File: src/rtl/duplex_pkg.sv
// Shared definitions for the duplex channel selector.
// Holds the selector state encoding, the default fault threshold and hold
// time, and the widths of the internal counters and the mismatch counter.
package duplex_pkg;

    typedef enum logic [1:0] {
        PRI = 2'd0,
        SEC = 2'd1,
        DD  = 2'd2
    } state_t;

    localparam int DEF_THRESH = 3;
    localparam int DEF_HOLD   = 8;

    // MISM_CNT is a fixed 8-bit port, saturating at 255.
    localparam int MISM_W = 8;

    // THRESH tops out at 15 and HOLD at 255.
    localparam int BAD_W  = 4;
    localparam int HOLD_W = 8;

endpackage

File: src/rtl/sat_cnt.sv
// Saturating up-counter with a dominant synchronous clear.
// Ports:
//   clk   - rising-edge clock
//   rst   - asynchronous active-high reset, forces count to 0
//   inc   - count up by one, stopping at LIMIT
//   clr   - force count to 0 on the next edge (wins over inc)
//   count - current count
module sat_cnt #(
    parameter int WIDTH = 4,
    parameter int LIMIT = 3
) (
    input  logic             clk,
    input  logic             rst,
    input  logic             inc,
    input  logic             clr,
    output logic [WIDTH-1:0] count
);

    localparam logic [WIDTH-1:0] LIMIT_V = WIDTH'(LIMIT);

    // Count register: clear dominates, otherwise climb until the limit.
    always_ff @(posedge clk or posedge rst) begin
        if (rst) begin
            count <= '0;
        end else if (clr) begin
            count <= '0;
        end else if (inc && (count != LIMIT_V)) begin
            count <= count + 1'b1;
        end
    end

endmodule

File: src/rtl/duplex_sel_ctrl.sv
// Duplex channel selection controller.
// Watches two redundant channels, declares a channel faulty after THRESH
// consecutive invalid cycles and steers the external 2:1 mux select away
// from a faulty channel, rate-limited by a HOLD-cycle hold-off.
// Ports:
//   CK, R              - clock (rising edge), async active-high reset
//   A0, A1             - channel data (only compared for MISM_CNT)
//   V0, V1             - channel self-check valid flags
//   CLR                - one-cycle pulse clearing faults and counters
//   FORCE_EN, FORCE_SL - manual override of the select
//   SL                 - registered mux select (0 = A0, 1 = A1)
//   FAULT0, FAULT1     - sticky per-channel faults
//   DEAD               - both channels faulty
//   SWITCH             - one-cycle pulse after every SL change
//   MISM_CNT           - saturating count of valid-but-different samples
module duplex_sel_ctrl
    import duplex_pkg::*;
#(
    parameter int W      = 8,
    parameter int THRESH = DEF_THRESH,
    parameter int HOLD   = DEF_HOLD
) (
    input  logic              CK,
    input  logic              R,
    input  logic [W-1:0]      A0,
    input  logic [W-1:0]      A1,
    input  logic              V0,
    input  logic              V1,
    input  logic              CLR,
    input  logic              FORCE_EN,
    input  logic              FORCE_SL,
    output logic              SL,
    output logic              FAULT0,
    output logic              FAULT1,
    output logic              DEAD,
    output logic              SWITCH,
    output logic [MISM_W-1:0] MISM_CNT
);

    localparam logic [BAD_W-1:0]  THRESH_M1 = BAD_W'(THRESH - 1);
    localparam logic [HOLD_W-1:0] HOLD_V    = HOLD_W'(HOLD);
    localparam logic [MISM_W-1:0] MISM_MAX  = '1;

    logic [BAD_W-1:0]  bad0;
    logic [BAD_W-1:0]  bad1;
    logic              inc0;
    logic              inc1;
    logic              clr0;
    logic              clr1;
    logic              reach0;
    logic              reach1;
    state_t            state;
    state_t            state_next;
    logic              fsm_sel;
    logic              sl_next;
    logic [HOLD_W-1:0] hold;
    logic [HOLD_W-1:0] hold_next;

    // A valid sample restarts the run of bad cycles, as does CLR.
    assign inc0 = ~V0;
    assign inc1 = ~V1;
    assign clr0 = V0 | CLR;
    assign clr1 = V1 | CLR;

    sat_cnt #(
        .WIDTH (BAD_W),
        .LIMIT (THRESH)
    ) u_bad0 (
        .clk   (CK),
        .rst   (R),
        .inc   (inc0),
        .clr   (clr0),
        .count (bad0)
    );

    sat_cnt #(
        .WIDTH (BAD_W),
        .LIMIT (THRESH)
    ) u_bad1 (
        .clk   (CK),
        .rst   (R),
        .inc   (inc1),
        .clr   (clr1),
        .count (bad1)
    );

    // True on the edge where the counter steps onto THRESH.
    assign reach0 = inc0 && (bad0 == THRESH_M1);
    assign reach1 = inc1 && (bad1 == THRESH_M1);

    // Sticky faults; a threshold hit on the same edge as CLR still sets.
    always_ff @(posedge CK or posedge R) begin
        if (R) begin
            FAULT0 <= 1'b0;
            FAULT1 <= 1'b0;
        end else begin
            FAULT0 <= reach0 | (FAULT0 & ~CLR);
            FAULT1 <= reach1 | (FAULT1 & ~CLR);
        end
    end

    // Disagreement counter, only counting when both channels claim valid.
    always_ff @(posedge CK or posedge R) begin
        if (R) begin
            MISM_CNT <= '0;
        end else if (CLR) begin
            MISM_CNT <= '0;
        end else if (V0 && V1 && (A0 != A1) && (MISM_CNT != MISM_MAX)) begin
            MISM_CNT <= MISM_CNT + 1'b1;
        end
    end

    // Next state, select and hold-off.  The FSM looks at the registered
    // faults, so a switch lands one edge after the fault flag rises.  The
    // override drives SL directly but leaves the FSM running underneath;
    // without it, SL follows the FSM only once the hold-off has run out.
    always_comb begin
        state_next = state;
        case (state)
            PRI: begin
                if (FAULT0 && FAULT1) begin
                    state_next = DD;
                end else if (FAULT0 && (hold == '0)) begin
                    state_next = SEC;
                end
            end
            SEC: begin
                if (FAULT0 && FAULT1) begin
                    state_next = DD;
                end else if (FAULT1 && (hold == '0)) begin
                    state_next = PRI;
                end
            end
            DD: begin
                if (CLR) begin
                    state_next = PRI;
                end
            end
            default: state_next = PRI;
        endcase

        // DD keeps whatever select was last in force.
        fsm_sel = SL;
        if (state_next == PRI) begin
            fsm_sel = 1'b0;
        end else if (state_next == SEC) begin
            fsm_sel = 1'b1;
        end

        if (FORCE_EN) begin
            sl_next = FORCE_SL;
        end else if (hold == '0) begin
            sl_next = fsm_sel;
        end else begin
            sl_next = SL;
        end

        if (sl_next != SL) begin
            hold_next = HOLD_V;
        end else if (hold != '0) begin
            hold_next = hold - 1'b1;
        end else begin
            hold_next = hold;
        end
    end

    // Selector registers; SWITCH and DEAD are registered so every output
    // comes straight from a flop.
    always_ff @(posedge CK or posedge R) begin
        if (R) begin
            state  <= PRI;
            SL     <= 1'b0;
            hold   <= '0;
            SWITCH <= 1'b0;
            DEAD   <= 1'b0;
        end else begin
            state  <= state_next;
            SL     <= sl_next;
            hold   <= hold_next;
            SWITCH <= (sl_next != SL);
            DEAD   <= (state_next == DD);
        end
    end

endmodule

File: config.mk
export PLATFORM = ihp-sg13g2
export DESIGN_NAME = duplex_sel_ctrl
export DESIGN_NICKNAME = d
export VERILOG_FILES = /design/src/rtl/duplex_pkg.sv /design/src/rtl/sat_cnt.sv /design/src/rtl/duplex_sel_ctrl.sv
export SDC_FILE = /design/constraint.sdc
export NUM_CORES = 1
export LEC_CHECK = 0
export BUFFER_PORTS_ARGS = -buffer_cell sg13g2_buf_2
export CORE_MARGIN = 20
export CORE_UTILIZATION = 45
export CTS_CLUSTER_SIZE = 5
export DETAILED_ROUTE_END_ITERATION = 10
export PLACE_DENSITY_LB_ADDON = 0.3
export SLEW_MARGIN = 30
export SYNTH_ARGS = -nofsm -noshare
export SYNTH_HDL_FRONTEND = slang
export SYNTH_SLANG_ARGS = --single-unit
File: constraint.sdc
create_clock -name CK -period 1.4 [get_ports CK]
set_input_delay 0.07 -clock CK [delete_from_list [all_inputs] [get_ports CK]]
set_output_delay 0.07 -clock CK [all_outputs]
set_load 0.02 [all_outputs]
# Word level (Yosys, flattened, before mapping)
# Cells that the tools add are included.
# totals
reg_bits	31
out_inout_bits	13
# op_classes
n_addsub	4
eq_ne	11
muxes	18
bitwise	9
reduce_logical	18
# ops
operator	n
8-bit 2-to-1 mux	4
4-bit 2-to-1 mux	4
1-bit logical AND	10
2-bit 2-to-1 mux	5
4-bit by 1-bit adder with 4-bit output, second input constant	2
8-bit by 1-bit adder with 8-bit output, second input constant	1
4-bit by 2-bit equality test with 1-bit output, second input constant	2
8-bit logical NOT	1
4-bit by 2-bit inequality test with 1-bit output, second input constant	2
8-bit inequality test	1
8-bit inequality test, second input constant	1
2-bit nonzero test	4
8-bit nonzero test	1
8-bit by 1-bit subtractor with 8-bit output, second input constant	1
2-bit one-hot mux with 3 select lines	1
2-bit by 1-bit equality test with 1-bit output, second input constant	2
2-bit equality test, second input constant	2
2-bit logical NOT	2
1-bit 2-to-1 mux	4
1-bit bitwise OR	4
1-bit NOT	3
1-bit AND	2
1-bit inequality test	1

# Depth between registers and ports, before layout
# logic_depth
ltp_word	12
mapped_depth	6
mapped_depth_nobuf	5

# Hierarchy
# A second synthesis with hierarchy kept.
# hier_totals
cells_unflattened	182
area_unflattened_um2	2979.2
# by_module_without_submodules
mod	n_inst	cells_per_inst	area_each_um2	seq_area_each_um2
duplex_sel_ctrl	1	142	2289.7	1077.8
sat_cnt	2	20	344.7	196.0

# Worst setup path before layout
# Ideal clock, no wire load.
# synth_path
kind	reg-to-reg
startpoint	reg MISM_CNT[1]
endpoint	reg MISM_CNT[0]
setup_time_ps	122
arrival_time_ps	992
t_required_ps	1278
setup_slack_ps	286
path_stages_with_launch	6
path_buffers	0
period_less_slack_ps	1114
cell_sequence	dfrbpq_1 > and3_1 > and2_2 > nand4_1 > nand4_1 > mux2_1
# synth_between
elab_chain_len	3
# synth_rtl
item	line	rtl
from (decl)	duplex_sel_ctrl.sv:37	output logic [MISM_W-1:0] MISM_CNT
from (signal assigned)	duplex_sel_ctrl.sv:109	MISM_CNT <= MISM_CNT + 1'b1;
8-bit inequality test	duplex_sel_ctrl.sv:108	end else if (V0 && V1 && (A0 != A1) && (MISM_CNT != MISM_MAX)) begin
1-bit logical AND	duplex_sel_ctrl.sv:108	
2-bit nonzero test (no line)	--	
# No other way between the ends.
# A chain may end at the register's enable or synchronous reset.

# Final worst setup path
# layout_path
startpoint	reg MISM_CNT[1]
endpoint	reg MISM_CNT[3]
# layout_between
elab_chain_len	3
elab_cells_between_ends	6
# layout_rtl
item	line
8-bit by 1-bit adder with 8-bit output or 8-bit inequality test (tied branches)	duplex_sel_ctrl.sv:109, duplex_sel_ctrl.sv:108
8-bit 2-to-1 mux or 1-bit logical AND (tied branches)	duplex_sel_ctrl.sv:108
8-bit 2-to-1 mux or 2-bit nonzero test (tied branches)	--
# Parallel ways exist; a longest one is shown, timed or not. The select of a mux whose other input is x is not followed.

==> results by group <==
Detailed routing
  • WL Metal3: 2170 um
  • Drt pass-1 iters: 4
  • DR vias: 1349
  • Antenna viol nets, final: 0
  • Vias/cell: 6.02
  • # DRC: 0
  • Starting DRT DRC Count: 60
  • Metal2 Routed Length: 2720 um
  • WL Metal4: 83 um
  • Routed len/inst: 22.2 um
  • Routed WL: 4970 um

Timing
  • Unrepaired setup endpoints after global routing: no
  • Final period utilization: 0.856
  • Min cycle time layout: 1.20 ns
  • Slew Limit Fails: 0
  • Max Clk Rate: 835 MHz
  • Pins over their fanout limit: 0
  • Max-slew headroom: 0.886
  • Setup TNS: 0 ns
  • Worst Skew: 0.00510 ns
  • Setup Viol. Count Final: 0
  • Final-report hold violation count: 0
  • WHS: 0.0225 ns
  • Worst Max-Slew Pin Slew: 0.285 ns
  • Final WS setup: 0.202 ns

CTS
  • Root Driver: buf_4
  • Htree depth: 3
  • Clk pin slew, worst setup/hold paths: 0.04 ns
  • CTS buffer count: 9
  • Worst-skew pair later-pin latency: 0.22 ns
  • CTS tree: done
  • Clock Tree Buf Depth: 2
  • Clock sinks: 30
  • Setup Buffers After CTS: 0
  • CTS Hold Bufs: 0
  • Resized cells post-CTS: 0

Die
  • Die W: 120 um
  • Die Y: 120 um
  • Die area: 14400 um^2
  • IO Pins: 36
  • Initial core utilization: 0.479
  • Std cell rows: 20
  • Core area: 6020 um^2
  • Tap Count: 0

Yosys
  • Post-Syn Instances: 174
  • Synth Flop Type: dfrbpq_1
  • Synthesized flop and latch total: 30
  • Syn. warnings: 1
  • Post-Syn Area per Cell: 16.6 um^2
  • Distinct cells, synth: 28
  • Proportion of synthesized chip area in sequential cells: 0.509
  • Syn nets: 197
  • Leading area contributor after synthesis: dfrbpq_1
  • Top-area cell type share of the netlist area: 0.509
  • Largest cells by area after synthesis: dfrbpq_1 51%, nor2_1 5.8%, xor2_1 5.0%
  • Synthesized area: 2880 um^2

Worst setup path
  • Slowest cell on crit path: nand4_1
  • R2r startpoint: MISM_CNT[1]$_DFFE_PP0P_
  • Worst setup EP type: register
  • Crit start category: register
  • Reg2reg path depth: 5
  • Critical Path Max Stage Delay: 0.27 ns
  • Kind of critical path: reg2reg
  • R2R setup slack: 0.20 ns
  • WP data arrival: 1.29 ns
  • Worst-path fanout max: 6
  • Reg-to-Reg End: MISM_CNT[3]$_DFFE_PP0P_
  • Crit-path cells: and3_1 > and2_2 > nand4_1 > and4_1 > mux2_1
  • CP required: 1.50 ns

Place
  • Dpl hpwl: 3840 um
  • Final Wtd Congestion: 0.559
  • Post-Place Worst Slack: 0.229 ns
  • Port bufs: 35
  • Dpl cells: 213

Outcome
  • Status: finished clean

Hold path
  • Hold Crit Depth: 2
  • Worst hold endpoint: SL$_DFF_PP0_
  • Min-Delay Path Class: in2reg
  • Hold_sp: FORCE_EN

Cells and area
  • Post-Layout Cell Count: 224
  • P&R area growth vs syn: 16.9%
  • Fraction of layout cells with a size suffix above 1: 0.205
  • Fill count: 326
  • Antenna Cells: 0
  • Nets: 247

Global route
  • Gr ovfl total: 0
  • Vias in the first global route: 1371
  • First-pass GRT wire length: 8060 um
  • Initial antenna violation count: 0
  • Total GRT Usage: 0.0511
  • Largest net degree at the start of global routing: 9

Power
  • Worst vdd ir: 2.37 mV
  • PwrDens: 613 nW/um^2
  • Pleak: 183 nW
  • Pwr Total: 0.00207 W

Run
  • Max_cap viols: 0
cells by family after synthesis:
logic type                after synthesis  synth area share
AOI/OAI and AO/OA                      25            0.0843
xor gates and xnor gates               12            0.0604
buffers and inverters                  14            0.0289
DFF                                    30             0.509
muxes                                   6            0.0377
and+or+nand+nor                        87             0.279
per-stage QoR:
stage / util / instance area (um^2)
global placement: 0.536 / 3230
finish: 0.560 / 3370
CTS: 0.560 / 3370
global route: 0.560 / 3370
floorplan: - / 2880
detailed placement: 0.536 / 3230
sequential cells by signal, indices dropped and copies added, names as in the netlist:
signal        cells
u_bad0.count      4
FAULT1            1
DEAD              1
u_bad1.count      4
state             1
SL                1
FAULT0            1
SWITCH            1
hold              8
MISM_CNT          8
synth_stat cells, drive strengths merged, types with 3 or more instances:
cell type   n
nand3       5
nand2       8
dfrbpq     30
xor2       10
o21ai       9
inv        10
or2         6
nor3       10
mux2        6
nor4        3
or3         3
nor2       23
a21oi      11
nand4       6
nor2b       7
and4        3
buf         4
and2        6
critical path: cells and delay by family (launching register included):
family	cells	cell delay [ns]
simple gates	4	0.72
mux	1	0.13
flops	1	0.23
power breakdown:
group	switching, W	internal (W)	total (W)
Clock	0.000207	0.000239	0.000446
Combinational	0.000158	0.000134	0.000292
Sequential	0.0000569	0.00127	0.00133
per-layer routing:
layer,vias to the layer above,GRT usage,share of wire
Metal1,720,-,-
Metal2,609,0.130,0.55
Metal3,20,0.0804,0.44
Metal4,0,0,0.017
Metal5,-,0,0
how the worst max path moves through the flow:
stage / startpoint / end / slack [ns]
finish: MISM_CNT[1]$_DFFE_PP0P_ / MISM_CNT[3]$_DFFE_PP0P_ / 0.20
global route: hold[0]$_DFFE_PP0P_ / hold[3]$_DFFE_PP0P_ / 0.13
CTS: MISM_CNT[2]$_DFFE_PP0P_ / MISM_CNT[4]$_DFFE_PP0P_ / 0.22
detailed placement: MISM_CNT[2]$_DFFE_PP0P_ / MISM_CNT[0]$_DFFE_PP0P_ / 0.23
global placement: MISM_CNT[1]$_DFFE_PP0P_ / MISM_CNT[0]$_DFFE_PP0P_ / 0.27
floorplan: MISM_CNT[1]$_DFFE_PP0P_ / MISM_CNT[0]$_DFFE_PP0P_ / 0.29
cells in the final DEF, fill, tap and decap left out, types with 3 or more instances in the layout:
| cell | netlist | routed |
|---|---|---|
| buf_2 | 0 | 35 |
| dfrbpq_1 | 30 | 30 |
| nor2_1 | 23 | 23 |
| inv_1 | 10 | 12 |
| a21oi_1 | 11 | 11 |
| xor2_1 | 10 | 10 |
| nor3_1 | 9 | 9 |
| o21ai_1 | 9 | 9 |
| buf_4 | 0 | 9 |
| nand2_1 | 8 | 8 |
| buf_1 | 4 | 8 |
| nor2b_1 | 7 | 7 |
| nand4_1 | 6 | 6 |
| mux2_1 | 6 | 6 |
| or2_1 | 6 | 6 |
| and2_1 | 5 | 5 |
| nand3_1 | 5 | 5 |
| nor4_1 | 3 | 3 |
| and4_1 | 3 | 3 |
| or3_1 | 3 | 3 |
final cells by class:
| cell class | count | area, um^2 | area share |
|---|---|---|---|
| Timing Repair Buffer | 43 | 376 | 0.111 |
| Clock inverter | 2 | 10.9 | 0.00323 |
| Multi-Input combinational cell | 130 | 1330 | 0.395 |
| Sequential cell | 30 | 1470 | 0.436 |
| Clock buffer | 9 | 131 | 0.0387 |
| Inverter | 10 | 54.4 | 0.0161 |
No activity file was read; power rests on OpenSTA's default activity.
